===== config.mk =====
export PLATFORM = ihp-sg13g2
export DESIGN_NAME = temporizador_multicanal_flat
export DESIGN_NICKNAME = d
export VERILOG_FILES = /design/src/rtl/temporizador_multicanal_pkg.sv /design/src/rtl/temporizador_multicanal_if.sv /design/src/rtl/temporizador_multicanal_selector_siguiente_canal.sv /design/src/rtl/temporizador_multicanal.sv /design/src/flat_wrapper.sv
export SDC_FILE = /design/constraint.sdc
export NUM_CORES = 1
export LEC_CHECK = 0
export BUFFER_PORTS_ARGS = -buffer_cell sg13g2_buf_2
export CORE_MARGIN = 25
export CORE_UTILIZATION = 50
export CTS_CLUSTER_DIAMETER = 30
export DETAILED_ROUTE_END_ITERATION = 8
export PLACE_DENSITY_LB_ADDON = 0.08
export SETUP_SLACK_MARGIN = 0.02
export SLEW_MARGIN = 10
export SYNTH_ARGS = -nofsm -noshare
export SYNTH_HDL_FRONTEND = slang
export SYNTH_SLANG_ARGS = --single-unit
export TNS_END_PERCENT = 50

===== constraint.sdc =====
create_clock -name clk -period 2.5 [get_ports clk]
set_clock_uncertainty 0.05 [all_clocks]
set_input_delay 0.625 -clock clk [delete_from_list [all_inputs] [get_ports clk]]
set_output_delay 0.625 -clock clk [all_outputs]
set_load 0.05 [all_outputs]

===== src/rtl/temporizador_multicanal_pkg.sv =====
// Shared types and constants for the multichannel motor timer.
package temporizador_multicanal_pkg;

  typedef enum logic [1:0] {
    ST_IDLE = 2'b00,
    ST_RUN  = 2'b01,
    ST_DONE = 2'b10
  } estado_t;

  localparam int unsigned N_CANALES_DEF = 3;
  localparam int unsigned CNT_W_DEF     = 5;

  // Channel index width; a single channel still needs one bit.
  function automatic int unsigned idx_w(input int unsigned n);
    if (n <= 32'd1) return 32'd1;
    return $clog2(n);
  endfunction

endpackage


===== src/rtl/temporizador_multicanal_if.sv =====
// Recipe-loader / motor-driver bus of the multichannel timer.
// Optional pause input present when TEMPO_PAUSE_EN is defined.
interface temporizador_multicanal_if #(
  parameter int unsigned N_CANALES = temporizador_multicanal_pkg::N_CANALES_DEF,
  parameter int unsigned CNT_W     = temporizador_multicanal_pkg::CNT_W_DEF
);
  localparam int unsigned IDX_W = temporizador_multicanal_pkg::idx_w(N_CANALES);

  logic                         enter;
  logic                         abort;
`ifdef TEMPO_PAUSE_EN
  logic                         pausa;
`endif
  logic [N_CANALES*CNT_W-1:0]   ciclos;
  logic [N_CANALES-1:0]         motor_on;
  logic [N_CANALES-1:0]         flags;
  logic [IDX_W-1:0]             canal;
  logic                         busy;
  logic                         done;

  modport master (
    output enter,
    output abort,
`ifdef TEMPO_PAUSE_EN
    output pausa,
`endif
    output ciclos,
    input  motor_on,
    input  flags,
    input  canal,
    input  busy,
    input  done
  );

  modport slave (
    input  enter,
    input  abort,
`ifdef TEMPO_PAUSE_EN
    input  pausa,
`endif
    input  ciclos,
    output motor_on,
    output flags,
    output canal,
    output busy,
    output done
  );

endinterface


===== src/rtl/temporizador_multicanal_selector_siguiente_canal.sv =====
// Priority search for the next channel with a non-zero on-time.
module selector_siguiente_canal #(
  parameter int unsigned N     = 3,
  parameter int unsigned IDX_W = 2
) (
  input  logic [N-1:0]     mask,
  input  logic [IDX_W-1:0] actual,
  input  logic             desde_inicio,
  output logic [IDX_W-1:0] siguiente,
  output logic             encontrado
);

  // Lowest qualifying index: any from the start, otherwise strictly above actual.
  always_comb begin
    siguiente  = '0;
    encontrado = 1'b0;
    for (int unsigned i = 0; i < N; i++) begin
      if (!encontrado && mask[i] && (desde_inicio || (IDX_W'(i) > actual))) begin
        siguiente  = IDX_W'(i);
        encontrado = 1'b1;
      end
    end
  end

endmodule


===== src/rtl/temporizador_multicanal.sv =====
// Sequential multichannel motor timer: runs each channel for its latched
// on-time in order, skipping zero-length channels, then pulses done.
// Optional feature macro: TEMPO_PAUSE_EN (adds pausa input on the bus).
module temporizador_multicanal
  import temporizador_multicanal_pkg::*;
#(
  parameter int unsigned N_CANALES = N_CANALES_DEF,
  parameter int unsigned CNT_W     = CNT_W_DEF
) (
  input  logic                     clk,
  input  logic                     rst_n,
  temporizador_multicanal_if.slave bus
);

  localparam int unsigned IDX_W = idx_w(N_CANALES);

  typedef logic [N_CANALES-1:0][CNT_W-1:0] ciclos_t;

  estado_t              estado_q, estado_d;
  logic [CNT_W-1:0]     cnt_q, cnt_d;
  logic [IDX_W-1:0]     canal_q, canal_d;
  ciclos_t              lat_q, lat_d;

  ciclos_t              ciclos_in;
  logic [N_CANALES-1:0] nz_in, nz_lat, sel_mask;
  logic [IDX_W-1:0]     sel_idx;
  logic                 sel_found;
  logic                 en_idle_c;
  logic [CNT_W-1:0]     len_act_c;
  logic                 ultimo_c;
  logic                 pausa_c;

  assign ciclos_in = bus.ciclos;
  assign en_idle_c = (estado_q == ST_IDLE);
  assign len_act_c = lat_q[canal_q];
  assign ultimo_c  = (cnt_q == (len_act_c - CNT_W'(1)));

`ifdef TEMPO_PAUSE_EN
  assign pausa_c = bus.pausa;
`else
  assign pausa_c = 1'b0;
`endif

  // Non-zero masks: live inputs for the first pick, snapshot while running.
  always_comb begin
    nz_in  = '0;
    nz_lat = '0;
    for (int unsigned i = 0; i < N_CANALES; i++) begin
      nz_in[i]  = |ciclos_in[i];
      nz_lat[i] = |lat_q[i];
    end
  end

  assign sel_mask = en_idle_c ? nz_in : nz_lat;

  selector_siguiente_canal #(
    .N     (N_CANALES),
    .IDX_W (IDX_W)
  ) u_selector (
    .mask         (sel_mask),
    .actual       (canal_q),
    .desde_inicio (en_idle_c),
    .siguiente    (sel_idx),
    .encontrado   (sel_found)
  );

  // State, counter, channel and snapshot registers.
  always_ff @(posedge clk or negedge rst_n) begin
    if (!rst_n) begin
      estado_q <= ST_IDLE;
      cnt_q    <= '0;
      canal_q  <= '0;
      lat_q    <= '0;
    end else begin
      estado_q <= estado_d;
      cnt_q    <= cnt_d;
      canal_q  <= canal_d;
      lat_q    <= lat_d;
    end
  end

  // Next-state and datapath update.
  always_comb begin
    estado_d = estado_q;
    cnt_d    = cnt_q;
    canal_d  = canal_q;
    lat_d    = lat_q;
    unique case (estado_q)
      ST_IDLE: begin
        if (bus.enter && !bus.abort) begin
          lat_d   = ciclos_in;
          cnt_d   = '0;
          canal_d = sel_idx;
          estado_d = sel_found ? ST_RUN : ST_DONE;
        end
      end
      ST_RUN: begin
        if (bus.abort) begin
          estado_d = ST_IDLE;
          cnt_d    = '0;
          canal_d  = '0;
        end else if (pausa_c) begin
          cnt_d = cnt_q;
        end else if (ultimo_c) begin
          cnt_d = '0;
          if (sel_found) begin
            canal_d = sel_idx;
          end else begin
            estado_d = ST_DONE;
          end
        end else begin
          cnt_d = cnt_q + CNT_W'(1);
        end
      end
      ST_DONE: begin
        estado_d = ST_IDLE;
        cnt_d    = '0;
        canal_d  = '0;
      end
      default: begin
        estado_d = ST_IDLE;
        cnt_d    = '0;
        canal_d  = '0;
      end
    endcase
  end

  // Output decode from registered state; abort masks flags/done, pause masks motors.
  always_comb begin
    bus.motor_on = '0;
    bus.flags    = '0;
    bus.busy     = (estado_q == ST_RUN);
    bus.done     = (estado_q == ST_DONE) && !bus.abort;
    bus.canal    = canal_q;
    for (int unsigned i = 0; i < N_CANALES; i++) begin
      if ((estado_q == ST_RUN) && !pausa_c && (canal_q == IDX_W'(i))) begin
        bus.motor_on[i] = 1'b1;
        bus.flags[i]    = ultimo_c && !bus.abort;
      end
    end
  end

endmodule

===== src/flat_wrapper.sv =====
// flat-port wrapper written by rule: the top's interface ports become plain ports
module temporizador_multicanal_flat import temporizador_multicanal_pkg::*;
#(
  parameter int unsigned N_CANALES = N_CANALES_DEF,
  parameter int unsigned CNT_W     = CNT_W_DEF
)
  (clk, rst_n, bus_enter, bus_abort, bus_ciclos, bus_motor_on, bus_flags, bus_canal, bus_busy, bus_done);
  temporizador_multicanal_if #(.N_CANALES(N_CANALES), .CNT_W(CNT_W)) bus_i ();
  input  logic clk;
  input  logic rst_n;
  input wire logic [$bits(bus_i.enter)-1:0] bus_enter;
  input wire logic [$bits(bus_i.abort)-1:0] bus_abort;
  input wire logic [$bits(bus_i.ciclos)-1:0] bus_ciclos;
  output wire logic [$bits(bus_i.motor_on)-1:0] bus_motor_on;
  output wire logic [$bits(bus_i.flags)-1:0] bus_flags;
  output wire logic [$bits(bus_i.canal)-1:0] bus_canal;
  output wire logic [$bits(bus_i.busy)-1:0] bus_busy;
  output wire logic [$bits(bus_i.done)-1:0] bus_done;
  assign bus_i.enter = bus_enter;
  assign bus_i.abort = bus_abort;
  assign bus_i.ciclos = bus_ciclos;
  assign bus_motor_on = bus_i.motor_on;
  assign bus_flags = bus_i.flags;
  assign bus_canal = bus_i.canal;
  assign bus_busy = bus_i.busy;
  assign bus_done = bus_i.done;
  temporizador_multicanal #(.N_CANALES(N_CANALES), .CNT_W(CNT_W)) u_core (.clk(clk), .rst_n(rst_n), .bus(bus_i));
endmodule

## Word-level counts from Yosys, hierarchy flattened

Index checks and enable logic that the tools add are counted.

| storage, ports and cells | value |
|---|---|
| bits in registers | 24 |
| output and inout port bits | 10 |
| word-level logic and storage cells | 76 |

| cells by class | value |
|---|---|
| $add $sub $neg | 2 |
| order comparisons | 3 |
| equal/unequal tests | 9 |
| mux-type cells | 29 |
| reduce and logical (&&, ||, !) cells | 27 |

Operators by type and width:

| cell | count |
|---|---|
| OR reduction 5 bit | 6 |
| two-way mux 2 bit | 10 |
| two-way mux 5 bit | 4 |
| logical AND 1 bit | 11 |
| binary-select mux 5 bit (select 2 bit) | 1 |
| two-way mux 1 bit | 10 |
| one-hot mux 5 bit (2 select lines) | 1 |
| one-hot mux 2 bit (2 select lines) | 2 |
| != test 3 x 2 -> 1 bit, second input constant | 2 |
| AND reduction 3 bit | 2 |
| adder 5 x 1 -> 5 bit, second input constant | 1 |
| == test 5 bit | 1 |
| subtractor 5 x 1 -> 5 bit, second input constant | 1 |
| == test 2 x 1 -> 1 bit, second input constant | 2 |
| == test 2 bit, second input constant | 2 |
| zero test 2 bit | 2 |
| zero test 1 bit | 3 |
| less-than comparator 2 x 3 -> 1 bit, second input constant | 1 |
| two-way mux 3 bit | 1 |
| != test 3 bit, second input constant | 1 |
| > comparator 1 x 2 -> 1 bit, first input constant | 1 |
| > comparator 2 bit, first input constant | 1 |
| logical OR 1 bit | 2 |
| != test 2 bit, second input constant | 1 |
| AND reduction 2 bit | 1 |

## Longest topological paths before layout

Gate-level depths: netlist of run 1.

| logic depth | value |
|---|---|
| depth in word-level cells | 16 |
| mapped depth | 9 |
| gate-level depth less buffers | 8 |

## Cells and area by module

From an unflattened synthesis of run 1, not the netlist that was laid out.

| second synthesis, totals | value |
|---|---|
| cell total of the unflattened synthesis | 164 |
| area total of the unflattened synthesis | 2777.7 um2 |

By module, submodules not included:

| module | times used | cells an instance | area an instance (um2) | sequential area each (um2) |
|---|---|---|---|---|
| temporizador_multicanal | 1 | 151 | 2665.3 | 1175.7 |
| selector_siguiente_canal | 1 | 13 | 112.5 | 0.0 |

## Least setup slack after synthesis of run 1

OpenSTA, ideal clock, no wires.

| path | value |
|---|---|
| path type | reg-to-output |
| start point | reg u_core.canal_q[1] (netlist: u_core.bus.canal[1]) |
| end point | out bus_flags[0] |
| arrival time | 1.961 ns |
| required time | 1.825 ns |
| setup slack | -0.136 ns |
| stages on the path, launching flop included | 9 |
| buffers on the path | 1 |
| path through | dfrbpq_1 buf_16 mux2_1 a22oi_1 nand3_1 or2_1 a221oi_1 nand3b_1 nor3_1 |

| between the ends | value |
|---|---|
| word-level cells in the longest chain between the ends | 6 |

Ends and longest elaborated chain:

| item | line | RTL |
|---|---|---|
| start: declaration | temporizador_multicanal.sv:21 | `logic [IDX_W-1:0] canal_q, canal_d;` |
| start signal: assignment | temporizador_multicanal.sv:77 | `canal_q <= canal_d;` |
| binary-select mux 5 bit (select 2 bit) | temporizador_multicanal.sv:35 | `assign len_act_c = lat_q[canal_q];` |
| two-way mux 5 bit (not written as such) | temporizador_multicanal.sv:35 |  |
| subtractor 5 x 1 -> 5 bit | temporizador_multicanal.sv:36 | `assign ultimo_c = (cnt_q == (len_act_c - CNT_W'(1)));` |
| == test 5 bit | temporizador_multicanal.sv:36 |  |
| logical AND 1 bit | temporizador_multicanal.sv:138 | `bus.flags[i] = ultimo_c && !bus.abort;` |
| two-way mux 1 bit * | temporizador_multicanal.sv:136 | `if ((estado_q == ST_RUN) && !pausa_c && (canal_q == IDX_W'(i))) begin` |
| end: declaration | flat_wrapper.sv:15 | `output wire logic [$bits(bus_i.flags)-1:0] bus_flags;` |

Mark *: on every way between the ends. The rest lies on a longest branch, timed or not. The select of a mux whose other input is x is not followed.

## Worst setup path after layout of run 1

Ends and elaborated chain as after synthesis.

==> results.md, run 1 <==
Worst setup path:
- STA puts the critical path data required time at 1820 ps.
- The worst register-to-register path has a setup slack of 160 ps.
- The slowest stage of the critical path belongs to the cell dfrbpq_2.
- Along the worst path, the maximum fanout reaches 6.
- The critical path goes through buf_2 > mux2_1 > a22oi_1 > buf_1 > xnor2_1 > buf_1 > a221oi_1 > nand3b_1 > buf_2 > nor3_2 > buf_4.
- STA classifies the critical path startpoint as a flop.
- The biggest cell delay along the critical path is 230 ps.
- The kind of end point of the critical path is an output pin.
- Data on the critical path arrives at its endpoint at 1810 ps.
- The critical path is of the flop to output pin type.

Synth:
- After synthesis the netlist holds a flip-flop and latch count of 24.
- In the post-synthesis netlist, the biggest area contributors are dfrbpq_1 (43%), mux2_1 (13%), o21ai_1 (4.0%).
- The average size of a mapped cell is 16.6 sq um.
- The cell taking the most area after synthesis is dfrbpq_1.
- The synthesized net count is 184.
- The most used flip-flop cell after synthesis is dfrbpq_1.
- The top cell type by area accounts for 42.9% of the synthesized area.
- The sequential fraction of the synthesis area is 42.9%.
- The mapped netlist covers 0.00274 sq mm.
- The count of mapped cells out of synthesis is 165.
- The number of unique standard cell types used by synthesis is 32.
- The number of warning messages in the yosys log is 1.

Finish:
- 0 antenna diodes ended up in the layout.
- The cell area after layout is 0.00330 sq mm.
- The filler cell count is 276.
- The fraction of layout instances using a drive strength above 1 is 21.1%.
- The number of non-filler instances in the completed layout is 228.
- The post-layout net count is 249.
- The area growth from synthesis to layout is 20.6%.

CTS:
- The longest clock path from root to sink contains 2 buffers.
- The hold buffer count at CTS is 0.
- The clock-pin slew on the worst setup and hold paths is 50 ps.
- The number of clock buffers added by TritonCTS is 5.
- The clock tree root driver cell is buf_4.
- The clock reaches the later pin of the worst-skew pair after 200 ps.
- The CTS tree is done.
- The H-tree depth is 2.
- The number of sinks on the clock net is 24.

Floorplan:
- The starting density of the core is 51.9%.
- The die is 124 microns tall.
- The floorplan has 19 rows.
- The die is 124 microns wide.
- The die covers 0.0154 sq mm.
- The I/O pin count is 29.
- The number of tap cells inserted is 0.
- The floorplan step defined a core boundary enclosing 0.00527 sq mm.

GRT:
- In the global route stage, overall resource usage came out at 5.24%.
- The largest net degree at the start of global routing is 9.
- The remaining global-route overflow is 0.
- The first-pass GRT wire length is 9.02 mm.
- The initial antenna violation count is 0.
- The number of global-route vias before repair is 1384.

Placed design:
- Counting tap cells, the placed design contains a total of 198 instances.
- Input and output buffers added on the ports amount to 28.
- The estimated wirelength of the detail-placed design is 4.44 mm.
- The cell area after placement is 0.00299 sq mm.
- At the end of routability-driven placement, the weighted congestion stood at 0.513.

Route:
- The iteration count of the initial detailed-routing pass is 4.
- The total length of routed Metal3 wires is 2.27 mm.
- The detailed router finished its first iteration with 143 violations.
- After detailed routing, the average wire length per cell comes to 25.3 microns.
- The final layout contains routed wiring with a total length of 5.77 mm.
- In the detailed route, the total length drawn on Metal4 is 340 microns.
- After detailed routing, the number of remaining DRC violations is 0.
- Using the TritonRoute via totals, the vias-per-cell ratio works out to 6.23.
- The number of routed nets with antenna violations is 0.
- The topmost layer with routed signal wires is Metal5.
- The routed length on Metal2 is 3.16 mm.
- Summing over every cut layer, the via total after detailed routing is 1420.

Min path:
- The tightest min-delay check is of the flop to flop type.

STA:
- Counting I/O delays and the setup requirement, the final critical path takes 2480 ps.
- The final hold violation count is 0.
- Hold is met by 253 ps.
- The count of final setup violators is 0.
- Adding up every negative setup slack in the final design gives 0 ps.
- The final number of max-transition violations was 0.
- Setup repair after global routing could not meet its margin everywhere.
- Of the available clock period, the critical path in the final layout requires 99.3%.
- The achievable frequency is 0.403 GHz.
- The normalized max-slew margin is 83.9%.
- The max-fanout violation count came to 0.
- The slew at the pin closest to its max-slew limit is 402 ps.

Power and ir drop:
- The analysis attributes to cell leakage a power of 143 nW.
- VDD sags by at most 3.01 mV.
- The power density of the placed cells is 548 mW/mm^2.

Flow run:
- The number of violations of the max-capacitance limit is 0.

Status:
- The flow ran to the end, and the final reports show no timing, DRC or antenna violations.
-- metrics by stage --
| stage | utilization, % | worst slack (ps) | power [mW] |
|---|---|---|---|
| 2_1_floorplan | - | -136 | 1.38 |
| 3_3_place_gp | 56.8 | 172 | 1.54 |
| 3_5_place_dp | 56.8 | 73.5 | 1.55 |
| 4_1_cts | 60.4 | 25.6 | 1.74 |
| 5_1_grt | 62.6 | -75.7 | 1.92 |
| 6_report | 62.6 | 18.3 | 1.81 |
-- critical path, delay by kind of cell (launching register included) --
kind,cells,cell delay [ps]
buf+inv,5,580
simple gates,2,220
flops,1,230
xor+xnor,1,70
mux,1,160
compound gates,2,350
-- flip-flops by register name (all words and copies together), names as in the netlist --
name / cells
u_core.estado_q: 2
u_core.cnt_q: 5
u_core.lat_q: 15
u_core.bus.canal: 2
-- worst paths after layout --
kind | start | to | cells after the start
min in group asynchronous | rst_n | u_core.lat_q[10]$_DFFE_PN0P_ | 1
setup reg to reg | u_core.bus.canal[1]$_DFFE_PN0P_ | u_core.bus.canal[1]$_DFFE_PN0P_ | 20
hold / removal | u_core.lat_q[10]$_DFFE_PN0P_ | u_core.lat_q[10]$_DFFE_PN0P_ | 2
hold reg to reg | u_core.lat_q[10]$_DFFE_PN0P_ | u_core.lat_q[10]$_DFFE_PN0P_ | 2
setup / recovery | u_core.bus.canal[1]$_DFFE_PN0P_ | bus_flags[0] | 11
max in group asynchronous | rst_n | u_core.lat_q[5]$_DFFE_PN0P_ | 3
-- Yosys cell counts (2+ instances only) --
cell type	count
a21o_1	2
a21oi_1	9
a221oi_1	4
a22oi_1	7
and2_1	2
buf_1	6
dfrbpq_1	24
inv_1	8
mux2_1	19
nand2_1	8
nand2b_1	5
nand3_1	2
nand3b_1	5
nand4_1	2
nor2_1	10
nor2b_1	7
nor3_1	8
nor4_1	4
o21ai_1	12
or2_1	5
or3_1	2
or4_1	2
xnor2_1	3
-- routing by layer --
layer   vias up  GRT usage (%)
Metal5        -              0
Metal4        2          0.447
Metal3       47           7.30
Metal2      629           14.1
Metal1      742              -
-- where the power goes --
part	switching, mW	total, mW	internal, mW
registers	0.0878	0.813	0.725
logic	0.436	0.843	0.407
clock network	0.0815	0.155	0.0738
-- placed cells by master (no fill, tap or decap), types with 2 or more instances in the layout --
cell type,n
buf_1,32
buf_2,29
dfrbpq_1,22
mux2_1,19
o21ai_1,12
nor2_1,10
a21oi_1,9
inv_1,8
nand2_1,8
buf_4,8
nor2b_1,7
a22oi_1,7
nor3_1,6
or2_1,5
nand3b_1,5
nand2b_1,5
a221oi_1,4
nor4_1,4
xnor2_1,3
and2_1,2
nand3_1,2
nor3_2,2
nand4_1,2
or3_1,2
or4_1,2
a21o_1,2
dfrbpq_2,2
-- cells by family (layout without fill, tap and decap cells) --
kind of cell,after synthesis,after routing,synth area share (%)
simple gates,67,67,23.8
compound gates,34,34,12.8
flops,24,24,42.9
mux,20,20,13.3
buf+inv,16,79,5.10
xor+xnor,4,4,2.12
-- layout make-up --
cell class / instances / area, sq um / area share (%)
multi-input cells: 125 / 1440 / 43.5
flip-flops and latches: 24 / 1180 / 35.7
repair buffers: 65 / 562 / 17.0
clock buffers: 5 / 72.6 / 2.20
inverters: 9 / 50.8 / 1.54
-- timing repair --
| action | in CTS | in global routing |
|---|---|---|
| resized for setup | 1 | 11 |
| endpoints found under the setup margin | 3 | 5 |
| setup buffers | 16 | 12 |
| pin swaps | 4 | 7 |
No activity file was read; power rests on OpenSTA's default activity.
==> inputs of run 2 (changes only) <==
Settings changed: CORE_ASPECT_RATIO set to 1.75, CORE_UTILIZATION 50 to 33.
==> results.md, run 2 (same netlist as run 1, synthesis figures left out) <==
Status:
- The flow ran to the end, and the final reports show no timing, DRC or antenna violations.

Worst setup path:
- The critical path's most frequent cell is buf_1.
- In this run the worst setup path begins at u_core.bus.canal[1]$_DFFE_PN0P_.
- The biggest cell delay along the critical path came to 230 ps (about the same).
- The endpoint identified for the worst register-to-register timing path is u_core.estado_q[1]$_DFFE_PN0P_.
- Traced cell by cell, the critical path runs through mux2_1 > a22oi_1 > buf_1 > nand3_1 > or2_1 > a221oi_1 > nand3b_1 > buf_4 > buf_1 > nor3_2 > buf_8.
- The number of cells on the worst reg-to-reg path is 19 (-5.0%).
- The worst reg2reg path startpoint is u_core.bus.canal[1]$_DFFE_PN0P_.
- The worst setup slack for register-to-register paths is 260 ps (+100 ps).
- The data required time of the critical path came to 1820 ps (about the same).
- The endpoint arrival time on the critical path came to 1800 ps (about the same).
- The worst setup path is captured at an output pin.
- The worst setup path is of the flop to output pin kind.
- The largest individual stage delay along the critical path comes from the cell dfrbpq_2.
- The worst setup path is launched from a flop.
- The largest fanout on the critical path was 7 (+1).

Finish:
- The top cell types in the final layout, fill and taps aside, are buf_1 (38), buf_2 (27), dfrbpq_1 (22), mux2_1 (19), o21ai_1 (12).
- The footprint of the flip-flops and latches is 0.00118 sq mm (unchanged).
- The most common library cell in the layout ignoring fill and taps is buf_1.
- Relative to the synthesized area, the layout overhead comes to 22.7%.
- The number of inserted diodes is 0 (unchanged).
- The post-layout net count is 254 (+2.0%).
- The number of flip-flops in the largest register is 15 (unchanged).
- The filler cell count is 514 (+86%).
- The multi-input logic area is 0.00144 sq mm (unchanged).
- The cell area after layout is 0.00336 sq mm (+1.8%).
- The fraction of layout instances using a drive strength above 1 is 20.2% (-0.88 points).
- The largest registers in the layout are u_core.lat_q (15), u_core.cnt_q (5).
- The register with the most flip-flops in the final layout is u_core.lat_q.

STA:
- The max-fanout violation count is 0 (unchanged).
- The total negative slack for setup checks is 0 ps (unchanged).
- The slew at the pin closest to its max-slew limit came to 387 ps (-15.3 ps).
- The count of final setup violators is 0 (unchanged).
- The final period demand of the worst path is 2480 ps (-5.29 ps).
- Setup repair after global routing could not meet its margin everywhere.
- The normalized max-slew margin is 84.6% (+0.61 points).
- The period utilization is 99.1% (-0.21 points).
- The final hold violation count is 0 (unchanged).
- The achievable frequency is 0.404 GHz (+0.21%).
- The final number of max-transition violations is 0 (unchanged).
- The worst hold slack across all endpoints is 270 ps (+16.8 ps).

Power and ir drop:
- The fraction of power consumed by the clock network came to 8.5% (about the same).
- The static leakage came to 303 nW (+110%).
- The sequential fraction of design power is 44.5% (-0.4 points).
- The fraction of power spent switching nets is 33.8% (+0.37 points).
- The total net switching power was 0.623 mW (+2.9%).
- The combinational power share is 47.0% (+0.4 points).
- The power density of the placed cells is 548 mW/mm^2 (about the same).
- The worst ir drop on vdd is 3.17 mV (+5.3%).
- The design internal power is 1.22 mW (+1.2%).

Route:
- The sum of routed wire length over all layers came to 6.42 mm (+11%).
- The number of vias after detailed routing is 1431 (+0.77%).
- The post-route DRC violation count came to 0 (unchanged).
- The number of routed nets with antenna violations is 0 (unchanged).
- The iteration count of the initial detailed-routing pass came to 4 (unchanged).
- The count of routing violations after the opening detailed-route iteration is 87 (-39%).
- The average vias per placed instance came to 6.14 (-1.4%).
- The routed length per instance is 27.6 microns (+8.9%).

Min path:
- The worst hold path terminates at u_core.lat_q[10]$_DFFE_PN0P_.
- The worst hold path cell count was 2 (unchanged).
- The worst hold path begins at u_core.lat_q[10]$_DFFE_PN0P_.
- The min-delay analysis places its worst path in the category flop to flop.

Floorplan:
- The I/O pin count is 29 (unchanged).
- The height of the die is 171 microns (+38%).
- The area of the die came to 0.0203 sq mm (+32%).
- The starting density of the core is 34.3% (-18 points).
- The width of the chip is 119 microns (-4.2%).
- The number of tap cells inserted is 0 (unchanged).
- The core area was 0.00799 sq mm (+51%).
- The number of rows in the core area came to 31 (+12).

CTS:
- The largest buffer count on any clock path was 2 (unchanged).
- The number of sinks on the clock net is 24 (unchanged).
- The H-tree depth is 2 (unchanged).
- The CTS tree is done.
- The clock insertion delay at the later pin of the skew report is 190 ps (about the same).
- The clock-pin slew on the worst setup and hold paths was 50 ps (about the same).
- The number of buffers inserted during clock tree synthesis is 5 (unchanged).
- The clock tree root driver cell is buf_4.

Placed design:
- The last weighted congestion value of the routability-driven placer is 0.490 (-4.6%).
- The number of input and output port buffers inserted was 28 (unchanged).
- The estimated wirelength of the detail-placed design came to 4.91 mm (+11%).
- The cell area after placement is 0.00300 sq mm (+0.18%).

GRT:
- The first-pass GRT wire length was 9.99 mm (+11%).
- The remaining global-route overflow is 0 (unchanged).
- The total global routing track utilization came to 4.61% (-0.64 points).
- The largest net degree at the start of global routing is 9 (unchanged).
- The number of global-route vias before repair is 1476 (+6.6%).
- The initial antenna violation count came to 0 (unchanged).

Flow run:
- The number of violations of the max-capacitance limit is 0 (unchanged).
==> run 2: power groups by stage <==
stage / combinational (mW) / clock [mW] / sequential (mW)
final: 0.866 / 0.157 / 0.821
after global routing: 0.952 / 0.181 / 0.838
after CTS: 0.804 / 0.162 / 0.827
after detailed placement: 0.741 / 0 / 0.831
after global placement: 0.738 / 0 / 0.829
after floorplan: 0.576 / 0 / 0.799
==> run 2: final cells by class <==
type,instances,area share [%]
Timing Repair Buffer,70,18.5
Inverter,9,1.51
Sequential cell,24,35.1
Clock buffer,5,2.16
Multi-Input combinational cell,125,42.8
==> run 2: worst max-delay path by stage <==
| stage | cells after the start | end |
|---|---|---|
| 2_1_floorplan | 8 | bus_flags[0] |
| 5_1_grt | 12 | bus_flags[0] |
| 4_1_cts | 9 | bus_flags[2] |
| 3_5_place_dp | 9 | bus_flags[1] |
| 3_3_place_gp | 8 | bus_flags[0] |
| 6_report | 11 | bus_flags[0] |
==> run 2: timing repair <==
| item | CTS | global route |
|---|---|---|
| pin swaps | 5 | 5 |
| gates resized for setup | 6 | 6 |
| endpoints found under the setup margin | 3 | 4 |
| hold buffers | 0 | 0 |
| setup buffers | 24 | 12 |
| hold endpoints to repair | 0 | 0 |
==> run 2: worst max-delay path: cells and delay by family (launching register included) <==
family,cells,cell delay (ps)
buffers and inverters,4,410
AOI/OAI and AO/OA,2,350
DFF,1,230
and+or+nand+nor,4,450
muxes,1,170
==> run 2: per-layer routing <==
layer   GRT usage (%)  up-vias  wire length, microns
Metal5              0        -                     0
Metal4          0.561        0                   446
Metal3           5.86       50                  2250
Metal2           13.0      632                  3720
Metal1              -      749                     -
==> run 2: metrics by stage <==
step / total power, mW / util (%) / worst slack (ps) / cells
2_1_floorplan: 1.38 / - / -136 / 165
3_3_place_gp: 1.57 / 37.6 / 187 / 198
3_5_place_dp: 1.57 / 37.6 / 104 / 198
4_1_cts: 1.79 / 41.1 / 61.9 / 227
5_1_grt: 1.97 / 42.1 / -82.2 / 233
6_report: 1.84 / 42.1 / 23.5 / 233
==> inputs of run 3 (changes only) <==
==> constraint.sdc (replaced) <==
create_clock -name clk -period 2.5 [get_ports clk]
set_clock_uncertainty 0.05 [all_clocks]
set_input_delay 0.25 -clock clk [delete_from_list [all_inputs] [get_ports clk]]
set_output_delay 0.25 -clock clk [all_outputs]
set_load 0.05 [all_outputs]
==> results.md, run 3 (same netlist as run 1, synthesis figures left out) <==
Min path:
- The worst hold path cell count is 2 (unchanged).
- The worst hold path belongs to the class primary input to flop.

Worst setup path:
- The critical path goes through buf_1 > nor2b_2 > a22oi_1 > and2_2 > mux2_1 > a221oi_1 > nand3b_1 > buf_4 > nor3_1 > buf_2.
- The data required time of the critical path is 2200 ps (+380 ps).
- The endpoint of the worst register-to-register path is u_core.cnt_q[1]$_DFFE_PN0P_.
- The top cell family by delay on the critical path is simple AND/OR/NAND/NOR gates.
- By startpoint and endpoint, the worst setup path is classified as flop to output pin.
- The buffer and inverter count on the worst path came to 3 (-1).
- The number of cells on the worst reg-to-reg path is 10 (-9).
- The worst setup slack for register-to-register paths is 360 ps (+100 ps).
- In this run the critical register-to-register path is launched from u_core.bus.canal[1]$_DFFE_PN0P_.
- The path length in cells of the critical path was 10 (-1).
- The worst setup path is launched from a flop.
- The critical path capture point is bus_flags[0].
- The biggest cell delay along the critical path is 290 ps (+60 ps).
- The kind of end point of the critical path is an output pin.
- The largest fanout on the critical path is 8 (+1).
- The endpoint arrival time on the critical path is 1970 ps (+170 ps).
- The critical path starts at u_core.bus.canal[1]$_DFFE_PN0P_.
- The cell at the slowest stage of the critical path is dfrbpq_1.

STA:
- The final number of max-transition violations is 0 (unchanged).
- The slew at the pin closest to its max-slew limit came to 414 ps (+26.6 ps).
- The total negative slack for setup checks is 0 ps (unchanged).
- Setup repair after global routing left no endpoint under its margin.
- The final period demand of the worst path is 2270 ps (-207 ps).
- The normalized max-slew margin came to 83.5% (-1.1 points).
- The count of final setup violators is 0 (unchanged).
- The final hold violation count is 0 (unchanged).
- The period utilization was 90.8% (-8.3 points).
- The max-fanout violation count is 0 (unchanged).
- The achievable frequency came to 0.441 GHz (+9.1%).

Status:
- The run finished with clean final reports.

GRT:
- The first-pass GRT wire length is 9.32 mm (-6.7%).
- The number of global-route vias before repair is 1324 (-10%).
- The initial antenna violation count came to 0 (unchanged).
- The largest net degree at the start of global routing was 9 (unchanged).
- The remaining global-route overflow is 0 (unchanged).
- The total global routing track utilization was 4.34% (-0.27 points).

CTS:
- The number of buffers inserted during clock tree synthesis is 5 (unchanged).
- The clock tree root driver cell is buf_4.
- The CTS tree is done.
- The H-tree depth was 2 (unchanged).
- The largest buffer count on any clock path came to 2 (unchanged).
- The clock-pin slew on the worst setup and hold paths is 50 ps (about the same).
- The hold buffer count at CTS came to 0 (unchanged).
- The clock insertion delay at the later pin of the skew report is 200 ps (about the same).
- The number of sinks on the clock net was 24 (unchanged).

Placed design:
- The last weighted congestion value of the routability-driven placer is 0.494 (+0.82%).
- The number of input and output port buffers inserted came to 28 (unchanged).
- The estimated wirelength of the detail-placed design came to 5.02 mm (+2.3%).

Finish:
- The number of inserted diodes was 0 (unchanged).
- The library cell used most frequently in the layout, excluding fill and tap cells, is buf_2.
- The fraction of layout instances using a drive strength above 1 is 19.4% (-0.75 points).
- The area growth from synthesis to layout is 12.9%.
- In the layout the commonest cells are buf_2 (28), dfrbpq_1 (24), mux2_1 (19), buf_1 (14), o21ai_1 (12).
- The number of flip-flops in the largest register is 15 (unchanged).
- The post-layout net count is 227 (-11%).
- The register with the most flip-flops is u_core.lat_q.
- The largest registers in the layout are u_core.lat_q (15), u_core.cnt_q (5).
- The fraction of the core area covered by cells at the end of the flow came to 38.7% (-3.4 points).

Power and ir drop:
- The fraction of power spent switching nets is 34.1% (+0.29 points).
- The fraction of power consumed by the clock network is 9.1% (+0.6 points).
- The power density of the placed cells is 565 mW/mm^2 (+2.9%).
- The sequential fraction of design power is 46.6% (+2.1 points).
- The design internal power is 1.15 mW (-5.7%).
- The worst ir drop on vdd is 3.08 mV (-2.7%).
- The static leakage is 313 nW (+3.3%).
- The total net switching power is 0.595 mW (-4.5%).
- The combinational power share was 44.3% (-2.7 points).

Route:
- The number of vias after detailed routing is 1326 (-7.3%).
- The iteration count of the initial detailed-routing pass came to 4 (unchanged).
- The routed length per instance is 29.7 microns (+7.7%).
- The count of routing violations after the opening detailed-route iteration is 50 (-43%).
- The average vias per placed instance is 6.44 (+4.8%).
- The sum of routed wire length over all layers is 6.11 mm (-4.8%).
- The number of routed nets with antenna violations came to 0 (unchanged).
- The post-route DRC violation count came to 0 (unchanged).

Floorplan:
- The number of tap cells inserted came to 0 (unchanged).
- The area of the die is 0.0203 sq mm (unchanged).
- The starting density of the core is 34.3% (unchanged).
- The height of the die is 171 microns (unchanged).
- The number of rows in the core area came to 31 (unchanged).
- The I/O pin count is 29 (unchanged).
- The core area is 0.00799 sq mm (unchanged).
- The width of the chip is 119 microns (unchanged).

Flow run:
- The number of violations of the max-capacitance limit was 0 (unchanged).
-- run 3: cell count changes in the layout (fill, tap and decap cells not counted), sizes merged --
cell / before / now
buf: 75 / 48
-- run 3: metrics by stage --
stage / hold slack [ps] / instances / cell area [sq um] / setup WS [ps] / power [mW]
after global placement: 262 / 196 / 2980 / 379 / 1.56
after CTS: 191 / 201 / 3050 / 130 / 1.73
final: 200 / 206 / 3090 / 231 / 1.75
after detailed placement: 262 / 196 / 2980 / 333 / 1.57
after global routing: 193 / 206 / 3090 / 35.0 / 1.86
after floorplan: 223 / 165 / 2740 / 239 / 1.38
-- run 3: layout make-up --
cell class	instances	area [sq um]
clock buffers	5	72.6
fillers	538	4890
inverters	9	50.8
multi-input cells	125	1420
flip-flops and latches	24	1180
repair buffers	43	370
-- run 3: timing repair --
action                                  in CTS  in global routing
resized for setup                            0                  0
setup buffers                                0                  5
hold endpoints to repair                     0                  0
endpoints found under the setup margin       0                  3
-- run 3: worst min path at each step --
stage                                  from                      endpoint
6_report                     bus_ciclos[11]  u_core.lat_q[11]$_DFFE_PN0P_
3_3_place_gp   u_core.lat_q[10]$_DFFE_PN0P_  u_core.lat_q[10]$_DFFE_PN0P_
2_1_floorplan  u_core.lat_q[10]$_DFFE_PN0P_  u_core.lat_q[10]$_DFFE_PN0P_
4_1_cts                      bus_ciclos[11]  u_core.lat_q[11]$_DFFE_PN0P_
5_1_grt                       bus_ciclos[8]   u_core.lat_q[8]$_DFFE_PN0P_
3_5_place_dp    u_core.lat_q[2]$_DFFE_PN0P_   u_core.lat_q[2]$_DFFE_PN0P_
-- run 3: power by group through the flow --
stage	Clock [mW]	Sequential (mW)	Combinational (mW)
3_5_place_dp	0	0.825	0.744
6_report	0.159	0.814	0.774
5_1_grt	0.180	0.833	0.845
3_3_place_gp	0	0.826	0.732
2_1_floorplan	0	0.799	0.576
4_1_cts	0.164	0.818	0.746
-- run 3: layer usage --
metal / vias to the layer above / global-route usage (%) / wire length (microns)
Metal1: 696 / - / -
Metal2: 611 / 12.7 / 3820
Metal3: 19 / 5.55 / 2240
Metal4: 0 / 0 / 49
Metal5: - / 0 / 0
